**config.mk**
```make
export PLATFORM = asap7
export DESIGN_NAME = router_pkt_tx_flat
export DESIGN_NICKNAME = d
export VERILOG_FILES = /design/src/rtl/router_pkg.sv /design/src/rtl/router_pkt_tx_if.sv /design/src/rtl/router_pkt_buf.sv /design/src/rtl/router_pkt_tx.sv /design/src/flat_wrapper.sv
export SDC_FILE = /design/constraint.sdc
export NUM_CORES = 1
export LEC_CHECK = 0
export ABC_AREA = 1
export BUFFER_PORTS_ARGS = -buffer_cell BUFx2_ASAP7_75t_R
export CAP_MARGIN = 20
export CORE_UTILIZATION = 56
export CORNER = BC
export CTS_CLUSTER_SIZE = 8
export DETAILED_ROUTE_END_ITERATION = 10
export PLACE_DENSITY_LB_ADDON = 0.1
export SYNTH_ARGS = -nofsm -noshare
export SYNTH_HDL_FRONTEND = slang
export SYNTH_SLANG_ARGS = --single-unit
```
**constraint.sdc**
```tcl
# times in ps, capacitances in fF
create_clock -name clk -period 271 [get_ports clk]
set_input_delay 13.55 -clock clk [delete_from_list [all_inputs] [get_ports clk]]
set_output_delay 13.55 -clock clk [all_outputs]
set_load 1 [all_outputs]
```
**src/rtl/router_pkg.sv**
```systemverilog
// Shared types and header layout for the router packet source.
// The header byte carries the payload length above the destination port.
package router_pkg;

  localparam int MAX_LEN = 63;
  localparam int LEN_W   = 6;
  localparam int ADDR_W  = 2;

  localparam int HDR_LEN_MSB  = 7;
  localparam int HDR_LEN_LSB  = 2;
  localparam int HDR_ADDR_MSB = 1;
  localparam int HDR_ADDR_LSB = 0;

  localparam logic [ADDR_W-1:0] INVALID_ADDR = 2'b11;

  typedef enum logic [2:0] {
    ST_IDLE,
    ST_LOAD,
    ST_HEADER,
    ST_PAYLOAD,
    ST_PARITY,
    ST_GAP
  } state_e;

  function automatic logic [7:0] hdr_pack(input logic [LEN_W-1:0] len,
                                          input logic [ADDR_W-1:0] addr);
    logic [7:0] h;
    h = '0;
    h[HDR_LEN_MSB:HDR_LEN_LSB]   = len;
    h[HDR_ADDR_MSB:HDR_ADDR_LSB] = addr;
    return h;
  endfunction

endpackage

```
**src/rtl/router_pkt_tx_if.sv**
```systemverilog
// Request, payload and router-side signals of the packet source.
interface router_pkt_tx_if #(parameter int CNT_W = 16);
  import router_pkg::*;

  // Handshakes: a request transfers on a rising edge with req_valid && req_ready,
  // a payload byte with pl_valid && pl_ready; a router byte transfers on any edge
  // where busy is low while the source is driving header, payload or parity.
  logic              req_valid;
  logic              req_ready;
  logic [ADDR_W-1:0] req_addr;
  logic [LEN_W-1:0]  req_len;
  logic              pl_valid;
  logic [7:0]        pl_data;
  logic              pl_ready;
  logic              busy;
  logic [7:0]        pkt_data;
  logic              pkt_valid;
  logic              done;
  logic              req_err;
  logic [CNT_W-1:0]  pkt_cnt;

  modport master (
    output req_valid, req_addr, req_len, pl_valid, pl_data, busy,
    input  req_ready, pl_ready, pkt_data, pkt_valid, done, req_err, pkt_cnt
  );

  modport slave (
    input  req_valid, req_addr, req_len, pl_valid, pl_data, busy,
    output req_ready, pl_ready, pkt_data, pkt_valid, done, req_err, pkt_cnt
  );

endinterface

```
**src/rtl/router_pkt_buf.sv**
```systemverilog
// Payload staging buffer: synchronous write, asynchronous read.
module router_pkt_buf
  import router_pkg::*;
(
  input  logic             clk,
  input  logic             wr_en,
  input  logic [LEN_W-1:0] wr_idx,
  input  logic [7:0]       wr_data,
  input  logic [LEN_W-1:0] rd_idx,
  output logic [7:0]       rd_data
);

  logic [7:0] mem_q [MAX_LEN];

  // Contents need no reset; every byte is written before it is read.
  always_ff @(posedge clk) begin
    if (wr_en && (int'(wr_idx) < MAX_LEN)) begin
      mem_q[wr_idx] <= wr_data;
    end
  end

  // The look-ahead read index can reach MAX_LEN on the last payload byte.
  assign rd_data = (int'(rd_idx) < MAX_LEN) ? mem_q[rd_idx] : 8'h00;

endmodule

```
**src/rtl/router_pkt_tx.sv**
```systemverilog
// Packet source for the router write port: buffers a whole payload, then
// streams header, payload and parity back-to-back while honouring busy.
module router_pkt_tx
  import router_pkg::*;
#(
  parameter int GAP_CYC = 2,
  parameter int CNT_W   = 16
) (
  input  logic            clk,
  input  logic            resetn,
  router_pkt_tx_if.slave  bus,
  output state_e          dbg_state
);

  localparam int GAP_W = (GAP_CYC > 1) ? $clog2(GAP_CYC) : 1;

  state_e            state_q, state_d;
  logic [ADDR_W-1:0] addr_q, addr_d;
  logic [LEN_W-1:0]  len_q, len_d;
  logic [LEN_W-1:0]  idx_q, idx_d;
  logic [7:0]        parity_q, parity_d;
  logic [7:0]        pkt_data_q, pkt_data_d;
  logic              pkt_valid_q, pkt_valid_d;
  logic              done_q, done_d;
  logic              req_err_q, req_err_d;
  logic [CNT_W-1:0]  pkt_cnt_q, pkt_cnt_d;
  logic [GAP_W-1:0]  gap_q, gap_d;

  logic              req_acc;
  logic              pl_acc;
  logic              bus_acc;
  logic [LEN_W-1:0]  buf_rd_idx;
  logic [7:0]        buf_rd_data;

  assign req_acc = (state_q == ST_IDLE) && bus.req_valid;
  assign pl_acc  = (state_q == ST_LOAD) && bus.pl_valid;
  assign bus_acc = !bus.busy;

  // pkt_data is registered, so the buffer is read one byte ahead of the bus.
  assign buf_rd_idx = (state_q == ST_HEADER) ? '0 : idx_q + 6'd1;

  router_pkt_buf u_buf (
    .clk     (clk),
    .wr_en   (pl_acc),
    .wr_idx  (idx_q),
    .wr_data (bus.pl_data),
    .rd_idx  (buf_rd_idx),
    .rd_data (buf_rd_data)
  );

  always_ff @(posedge clk or negedge resetn) begin
    if (!resetn) begin
      state_q     <= ST_IDLE;
      addr_q      <= '0;
      len_q       <= '0;
      idx_q       <= '0;
      parity_q    <= '0;
      pkt_data_q  <= '0;
      pkt_valid_q <= 1'b0;
      done_q      <= 1'b0;
      req_err_q   <= 1'b0;
      pkt_cnt_q   <= '0;
      gap_q       <= '0;
    end else begin
      state_q     <= state_d;
      addr_q      <= addr_d;
      len_q       <= len_d;
      idx_q       <= idx_d;
      parity_q    <= parity_d;
      pkt_data_q  <= pkt_data_d;
      pkt_valid_q <= pkt_valid_d;
      done_q      <= done_d;
      req_err_q   <= req_err_d;
      pkt_cnt_q   <= pkt_cnt_d;
      gap_q       <= gap_d;
    end
  end

  always_comb begin
    state_d     = state_q;
    addr_d      = addr_q;
    len_d       = len_q;
    idx_d       = idx_q;
    parity_d    = parity_q;
    pkt_data_d  = pkt_data_q;
    pkt_valid_d = pkt_valid_q;
    done_d      = 1'b0;
    req_err_d   = 1'b0;
    pkt_cnt_d   = pkt_cnt_q;
    gap_d       = gap_q;

    unique case (state_q)
      ST_IDLE: begin
        if (req_acc) begin
          addr_d = bus.req_addr;
          len_d  = bus.req_len;
          if ((bus.req_addr == INVALID_ADDR) || (bus.req_len == '0)) begin
            req_err_d = 1'b1;
          end else begin
            state_d  = ST_LOAD;
            idx_d    = '0;
            parity_d = hdr_pack(bus.req_len, bus.req_addr);
          end
        end
      end

      ST_LOAD: begin
        if (pl_acc) begin
          parity_d = parity_q ^ bus.pl_data;
          if (idx_q == len_q - 6'd1) begin
            state_d     = ST_HEADER;
            idx_d       = '0;
            pkt_data_d  = hdr_pack(len_q, addr_q);
            pkt_valid_d = 1'b1;
          end else begin
            idx_d = idx_q + 6'd1;
          end
        end
      end

      ST_HEADER: begin
        if (bus_acc) begin
          state_d    = ST_PAYLOAD;
          pkt_data_d = buf_rd_data;
        end
      end

      // idx_q tracks the payload byte currently on the bus.
      ST_PAYLOAD: begin
        if (bus_acc) begin
          if (idx_q == len_q - 6'd1) begin
            state_d     = ST_PARITY;
            pkt_valid_d = 1'b0;
            pkt_data_d  = parity_q;
          end else begin
            idx_d      = idx_q + 6'd1;
            pkt_data_d = buf_rd_data;
          end
        end
      end

      ST_PARITY: begin
        if (bus_acc) begin
          done_d    = 1'b1;
          pkt_cnt_d = pkt_cnt_q + CNT_W'(1);
          gap_d     = '0;
          state_d   = (GAP_CYC == 0) ? ST_IDLE : ST_GAP;
        end
      end

      ST_GAP: begin
        if (int'(gap_q) + 1 >= GAP_CYC) begin
          state_d = ST_IDLE;
        end else begin
          gap_d = gap_q + GAP_W'(1);
        end
      end

      default: state_d = ST_IDLE;
    endcase
  end

  assign bus.req_ready = (state_q == ST_IDLE);
  assign bus.pl_ready  = (state_q == ST_LOAD);
  assign bus.pkt_data  = pkt_data_q;
  assign bus.pkt_valid = pkt_valid_q;
  assign bus.done      = done_q;
  assign bus.req_err   = req_err_q;
  assign bus.pkt_cnt   = pkt_cnt_q;
  assign dbg_state     = state_q;

endmodule

```
**src/flat_wrapper.sv**
```systemverilog
// flat-port wrapper written by rule: the top's interface ports become plain ports
module router_pkt_tx_flat import router_pkg::*;
#(
  parameter int GAP_CYC = 2,
  parameter int CNT_W   = 16
)
  (clk, resetn, dbg_state, bus_req_valid, bus_req_addr, bus_req_len, bus_pl_valid, bus_pl_data, bus_busy, bus_req_ready, bus_pl_ready, bus_pkt_data, bus_pkt_valid, bus_done, bus_req_err, bus_pkt_cnt);
  router_pkt_tx_if #(.CNT_W(CNT_W)) bus_i ();
  input  logic clk;
  input  logic resetn;
  output state_e dbg_state;
  input wire logic [$bits(bus_i.req_valid)-1:0] bus_req_valid;
  input wire logic [$bits(bus_i.req_addr)-1:0] bus_req_addr;
  input wire logic [$bits(bus_i.req_len)-1:0] bus_req_len;
  input wire logic [$bits(bus_i.pl_valid)-1:0] bus_pl_valid;
  input wire logic [$bits(bus_i.pl_data)-1:0] bus_pl_data;
  input wire logic [$bits(bus_i.busy)-1:0] bus_busy;
  output wire logic [$bits(bus_i.req_ready)-1:0] bus_req_ready;
  output wire logic [$bits(bus_i.pl_ready)-1:0] bus_pl_ready;
  output wire logic [$bits(bus_i.pkt_data)-1:0] bus_pkt_data;
  output wire logic [$bits(bus_i.pkt_valid)-1:0] bus_pkt_valid;
  output wire logic [$bits(bus_i.done)-1:0] bus_done;
  output wire logic [$bits(bus_i.req_err)-1:0] bus_req_err;
  output wire logic [$bits(bus_i.pkt_cnt)-1:0] bus_pkt_cnt;
  assign bus_i.req_valid = bus_req_valid;
  assign bus_i.req_addr = bus_req_addr;
  assign bus_i.req_len = bus_req_len;
  assign bus_i.pl_valid = bus_pl_valid;
  assign bus_i.pl_data = bus_pl_data;
  assign bus_i.busy = bus_busy;
  assign bus_req_ready = bus_i.req_ready;
  assign bus_pl_ready = bus_i.pl_ready;
  assign bus_pkt_data = bus_i.pkt_data;
  assign bus_pkt_valid = bus_i.pkt_valid;
  assign bus_done = bus_i.done;
  assign bus_req_err = bus_i.req_err;
  assign bus_pkt_cnt = bus_i.pkt_cnt;
  router_pkt_tx #(.GAP_CYC(GAP_CYC), .CNT_W(CNT_W)) u_core (.clk(clk), .resetn(resetn), .bus(bus_i), .dbg_state(dbg_state));
endmodule
```
==> results of run 1 <==
-- cell families after synthesis --
kind of cell,synth area share
DFF,0.3990
xor gates and xnor gates,0.01149
other,0.0001045
buffers and inverters,0.06641
AOI/OAI and AO/OA,0.2888
and+or+nand+nor,0.2342
-- worst max-delay path, cell delays in order, from the launching register on --
cell and delay (ps):
DFFASRHQNx1 47, BUFx3 21, INVx3 8, NOR2x2 9, AOI21x1 21, BUFx6f 21, BUFx10 20, NAND2x1 9
AO21x1 20, NAND2x1 12, NAND2x1 9, AOI21x1 10, NAND2x1 12, NAND2x1 12, AOI21x1 9, OAI21x1 11
-- worst paths after layout --
path | from | end | slack [ps] | depth (start not counted)
worst max-delay path | u_core.dbg_state[2]$_DFFE_PN0P_ | u_core.bus.pkt_data[0]$_DFFE_PN0P_ | -17 | 15
worst min-delay path | bus_busy | u_core.dbg_state[2]$_DFFE_PN0P_ | 6 | 7
max in group asynchronous | resetn | u_core.bus.pkt_data[3]$_DFFE_PN0P_ | 206 | 5
min in group asynchronous | resetn | u_core.bus.pkt_cnt[13]$_DFFE_PN0P_ | 7 | 5
worst max register to register | u_core.dbg_state[2]$_DFFE_PN0P_ | u_core.bus.pkt_data[0]$_DFFE_PN0P_ | -17 | 15
worst min register to register | u_core.gap_q$_DFFE_PN0P_ | u_core.gap_q$_DFFE_PN0P_ | 38 | 1
-- metal layers --
layer | up-vias | GRT usage | routed length, um
M1 | 11200 | - | -
M2 | 16640 | 0.3352 | 3773
M3 | 1809 | 0.2991 | 5233
M4 | 245 | 0.03515 | 1191
M5 | 4 | 0.03063 | 312
M6 | 0 | 0 | 2
M7 | - | 0 | 0
-- flip-flops by register name, indices dropped and copies added, names as in the netlist, 2 cells and up --
| signal | flops |
|---|---|
| u_core.addr_q | 2 |
| u_core.bus.pkt_cnt | 16 |
| u_core.bus.pkt_data | 8 |
| u_core.dbg_state | 3 |
| u_core.idx_q | 6 |
| u_core.len_q | 6 |
| u_core.parity_q | 8 |
| u_core.u_buf.mem_q | 504 |
-- cell usage in the layout (no fill, tap or decap), types with 2 or more instances in the layout --
master	synthesis	layout
BUFx12f	0	6
AND2x2	69	63
OR2x2	2	2
AO21x1	336	336
NOR2x2	4	6
NAND2x1	476	466
CKINVDCx16	0	2
OAI22x1	2	2
XOR2x2	26	26
BUFx2	178	155
OAI21x1	256	256
BUFx3	68	165
AOI221x1	2	2
BUFx8	0	9
NAND3x2	1	2
NAND3x1	15	14
NOR2x1	458	456
DFFASRHQNx1	53	53
AOI21x1	176	176
AOI211x1	33	33
INVx8	0	3
AND4x1	5	5
INVx2	6	7
NAND2x2	5	15
AND3x1	38	34
OA21x2	311	311
INVx3	1	2
AOI22x1	12	12
INVx1	180	179
BUFx6f	4	130
XNOR2x2	4	4
AO22x1	8	8
TIEHIx1	1	53
AND3x2	0	3
AND2x4	1	7
DFFHQNx1	504	504
NOR3x2	2	2
NOR3x1	9	9
BUFx16f	0	71
-- through the flow --
step	area (um2)	setup WS, ps	std cells
after floorplan	421.0	-0.006634	3300
after global placement	443.4	-5.635	3622
after detailed placement	443.4	-5.707	3622
after CTS	476.9	-10.11	3807
after global routing	482.8	-26.05	3846
final	482.8	-16.77	3846
-- power by group --
part,internal (mW),switching (mW),total [mW]
Sequential,3.53,0.203,3.73
Combinational,3.01,4.41,7.42
Clock,2.63,1.47,4.09
Total,9.16,6.07,15.2
-- what timing repair did --
action / in CTS / in global routing
gates cloned: 0 / 9
endpoints found under the hold margin: 224 / 0
pin swaps: 1 / 19
hold buffers: 85 / 0
endpoints found under the setup margin: 9 / 91
resized for setup: 5 / 46
setup buffers: 3 / 30
-- area by class of cell --
class	instances	area, um2
clock buffer	90	25.08
clock inverter	7	1.764
fill	3699	253.5
inverter	187	8.311
multi-input combinational	2253	225.1
sequential	557	167.1
tap	251	7.319
tie	53	2.318
timing repair buffer	448	45.85
==> results.yml, run 1 <==
run_status:
  outcome: "complete, but fails checks"
  violations: "setup timing"
drt:
  drt_first_pass_iters: 4
  ant_nets: 0
  drc: 0
  drt-total-wl_um: 10510
  avgViaCountPerCell: 7.772
  num_vias: 29890
  first_iter_violations: 449
  wl_per_cell_um: 2.734
critical_path:
  worstPathArrival_ps: 347
  endpoint_kind: "flop"
  path_max_fanout: 23
  start_kind: "flop"
  required_ps: 330
  path_class: "flop to flop"
floorplan:
  die_h_um: 29.34
  die_w_um: 29.34
  io_pins: 53
  die-area_um2: 861.0
  core_um2: 736.3
  start_util: 0.5686
  num_rows: 100
worst_hold_path:
  min_path_type: "primary input to flop"
run:
  cap_violations: 0
clock_tree:
  root_buffer: "BUFx8"
  clk_pin_slew_worst_paths_ps: 8
  cts_tree: "done"
  cts_max_level: 3
  clock_path_buffers: 3
  cts.sinks: 557
  insertion_delay_ps: 80
  cts_buffers: 79
global_routing:
  grt_max_degree: 54
  gr-total-overflow: 0
  gr-usage-all-layers: 0.1439
  grt_pass1_wl_um: 15470
  grt_pass1_vias: 26720
timing:
  fin_crit_ps: 287.8
  fin_setup_tns_ps: -121.3
  timing.final.ws_setup_ps: -16.77
  min_period_over_period: 1.062
  max_freq_ghz: 3.475
  slew_violations: 0
  skew_ps: 10.09
  slew_headroom: 0.3797
  setup-violations-final: 9
  fin_hold_ws_ps: 5.508
  max_slew.worst_pin.slew_ps: 198.5
  rsz0062_at_grt: "true"
  hold_viol: 0
pwr:
  ir_worst_vdd_mv: 17.01
  finalPower_mw: 15.24
  power_density_nw_per_um2: 31560
  p_leak_nw: 334.3
yosys:
  synthTopCellsByCount: "DFFHQNx1, NAND2x1, NOR2x1"
  ys.flop_type: "DFFHQNx1"
  synth_top_area_frac: 0.3510
  yosysTopAreaCell: "DFFHQNx1"
  synth_seq_area_share: 0.3990
  yosys-top-cells-area: "DFFHQNx1, NAND2x1, NOR2x1"
  synth_area_um2: 418.7
  synthDistinctLibCells: 35
  synthArstFlopShare: 0.09515
  synthCells: 3248
  yosysMostFrequentCell: "DFFHQNx1"
  synth.ff_latch_count: 557
  avgSynthCellArea_um2: 0.1289
  yosys_warnings: 1
final_layout:
  drive_gt1_frac: 0.2771
  fin_util: 0.6557
  n_antenna_cell: 0
  num-nets-final: 3600
  area_growth_pct: 15.32
placed_design:
  portBuffers: 52
  dp_hpwl_um: 7073
  routabilityCongestion: 0.6262
(Power assumes the default switching activity.)
==> inputs of run 2 (changes only) <==
--- a/config.mk
+++ b/config.mk
@@ -8,7 +8,10 @@
 export ABC_AREA = 1
 export BUFFER_PORTS_ARGS = -buffer_cell BUFx2_ASAP7_75t_R
 export CAP_MARGIN = 20
-export CORE_UTILIZATION = 56
+export CELL_PAD_IN_SITES_DETAIL_PLACEMENT = 1
+export CELL_PAD_IN_SITES_GLOBAL_PLACEMENT = 1
+export CORE_MARGIN = 1
+export CORE_UTILIZATION = 46
 export CORNER = BC
 export CTS_CLUSTER_SIZE = 8
 export DETAILED_ROUTE_END_ITERATION = 10
==> run 2 against run 1 <==
Compared with the run above:
- the run still ends with setup timing unresolved
- worst hold slack about the same
- non-clock buffer count grew 54
- maximum frequency shrank 1.1%
- clock skew shrank 1.9 ps
- wire length up 18%
- flip-flop and latch count unchanged
==> results.yml, run 2 (synthesis gave the netlist of run 1 again) <==
run_status:
  outcome: "complete, but fails checks"
  violations: "setup timing"
critical_path:
  required_ps: 329
  cpMostUsedCell: "AOI21x1"
  critical_path.max_stage_delay_ps: 46
  start_kind: "flop"
  worstPathArrival_ps: 349
  endpoint_kind: "flop"
  r2r-start: "u_core.idx_q[0]$_DFFE_PN0P_"
  critical-path-slowest-cell: "DFFASRHQNx1"
  crit_chain: "BUFx3, XNOR2x2, NOR2x2, BUFx6f, BUFx12f, AOI21x1, OAI21x1, AOI21x1, NAND2x1, AOI21x1, NAND2x1, NAND2x1, AOI21x1, OAI21x1"
  path_class: "flop to flop"
  rr_endpoint: "u_core.bus.pkt_data[7]$_DFFE_PN0P_"
  ff2ff_path_depth: 14
  path_max_fanout: 16
  r2r_setup_slack_ps: -20
timing:
  max_freq_ghz: 3.437
  min_period_over_period: 1.074
  slew_violations: 0
  fin_crit_ps: 291.0
  setup-violations-final: 28
  max_slew.worst_pin.slew_ps: 196.6
  slew_headroom: 0.3856
  skew_ps: 8.237
  hold_viol: 0
  rsz0062_at_grt: "true"
  timing.final.ws_setup_ps: -19.97
  fin_setup_tns_ps: -166.5
placed_design:
  dp_hpwl_um: 8283
  place_area_um2: 446.5
  routabilityCongestion: 0.6081
  portBuffers: 52
floorplan:
  die-area_um2: 1035
  num_rows: 111
  die_h_um: 32.17
  start_util: 0.4636
  die_w_um: 32.17
  io_pins: 53
  core_um2: 903.1
final_layout:
  regMostFlops: "u_core.u_buf.mem_q"
  n_antenna_cell: 0
  final_common_cell: "DFFHQNx1"
  drive_gt1_frac: 0.2991
  area_growth_pct: 18.02
  num-nets-final: 3655
  n_fill_cell: 6040
  largest_reg_flops: 504
  layout_common_cells: "DFFHQNx1, NAND2x1, NOR2x1, AO21x1, OA21x2"
  post-route-cell-area_um2: 494.1
drt:
  drc: 0
  ant_nets: 0
  first_iter_violations: 480
  avgViaCountPerCell: 7.903
  drt_first_pass_iters: 4
  num_vias: 31050
  wl_per_cell_um: 3.152
  drt-total-wl_um: 12390
clock_tree:
  cts.sinks: 557
  cts_max_level: 3
  insertion_delay_ps: 80
  cts_buffers: 79
  cts_tree: "done"
  clk_pin_slew_worst_paths_ps: 8
  root_buffer: "BUFx8"
  clock_path_buffers: 3
global_routing:
  grt_pass1_vias: 28070
  grt_pass1_wl_um: 17460
  gr-total-overflow: 0
  grt_max_degree: 54
  gr-usage-all-layers: 0.1385
worst_hold_path:
  min_path_type: "primary input to async pin"
pwr:
  ir_worst_vdd_mv: 10.69
  power_density_nw_per_um2: 32020
  p_leak_nw: 347.1
run:
  cap_violations: 0
-- run 2: cell types whose count changed in the layout (fill, tap and decap cells not counted), sizes merged --
cell	delta
CKINVDC	-2
INV	-2
BUF	+59
NAND2	+1
-- run 2: critical path: cells and delay by family, from the launching register on --
| kind | cells | cell delay (ps) |
|---|---|---|
| AO/OA/AOI/OAI | 6 | 67 |
| XOR/XNOR | 1 | 28 |
| buffers and inverters | 3 | 56 |
| flip-flops | 1 | 46 |
| AND/OR/NAND/NOR | 4 | 60 |
-- run 2: power by group --
group	switching, mW	internal, mW	total [mW]
sequential	0.207	3.53	3.73
combinational	4.69	3.26	7.95
clock	1.45	2.69	4.14
-- run 2: area by class of cell --
cell class	instances	area (um2)	area share
Inverter	187	8.384	0.01697
Multi-Input combinational cell	2254	227.9	0.4611
Timing Repair Buffer	502	53.63	0.1085
Sequential cell	557	167.1	0.3381
Tie cell	53	2.318	0.004692
Clock buffer	95	26.10	0.05282
Tap cell	278	8.106	0.01641
Clock inverter	3	0.6707	0.001357
-- run 2: worst max-delay path by stage --
stage	to	slack [ps]	depth (start not counted)	from
floorplan	u_core.bus.pkt_cnt[10]$_DFFE_PN0P_	-0.007	15	u_core.dbg_state[0]$_DFFE_PN0P_
global placement	u_core.bus.pkt_data[6]$_DFFE_PN0P_	-13	13	u_core.dbg_state[0]$_DFFE_PN0P_
detailed placement	u_core.bus.pkt_data[6]$_DFFE_PN0P_	-14	13	u_core.dbg_state[0]$_DFFE_PN0P_
CTS	u_core.bus.pkt_cnt[10]$_DFFE_PN0P_	-13	16	u_core.dbg_state[0]$_DFFE_PN0P_
global route	u_core.bus.pkt_data[7]$_DFFE_PN0P_	-27	14	u_core.idx_q[0]$_DFFE_PN0P_
finish	u_core.bus.pkt_data[7]$_DFFE_PN0P_	-20	14	u_core.idx_q[0]$_DFFE_PN0P_
-- run 2: timing repair --
| item | 4_1_cts | 5_1_grt |
|---|---|---|
| endpoints found under the hold margin | 258 | 0 |
| gates cloned | 6 | 24 |
| resized for setup | 77 | 75 |
| setup buffers | 32 | 19 |
| endpoints found under the setup margin | 46 | 211 |
| hold buffers | 85 | 0 |
| pin swaps | 50 | 67 |
-- run 2: metal layers --
layer | global-route usage | routed length (um)
M2 | 0.3246 | 4802
M3 | 0.2959 | 6345
M4 | 0.02554 | 1007
M5 | 0.02404 | 229
M6 | 0 | 0
M7 | 0 | 0
-- run 2: per-stage QoR --
step | power [mW] | hold WS, ps | util | worst slack (ps) | std cells
2_1_floorplan | 9.309 | -3.354 | - | -0.006634 | 3300
3_3_place_gp | 10.89 | 29.68 | 0.4944 | -13.32 | 3669
3_5_place_dp | 10.92 | 30.08 | 0.4944 | -14.47 | 3669
4_1_cts | 15.56 | 1.631 | 0.5392 | -12.95 | 3889
5_1_grt | 16.20 | 6.116 | 0.5472 | -26.74 | 3929
6_report | 15.82 | 5.464 | 0.5472 | -19.97 | 3929
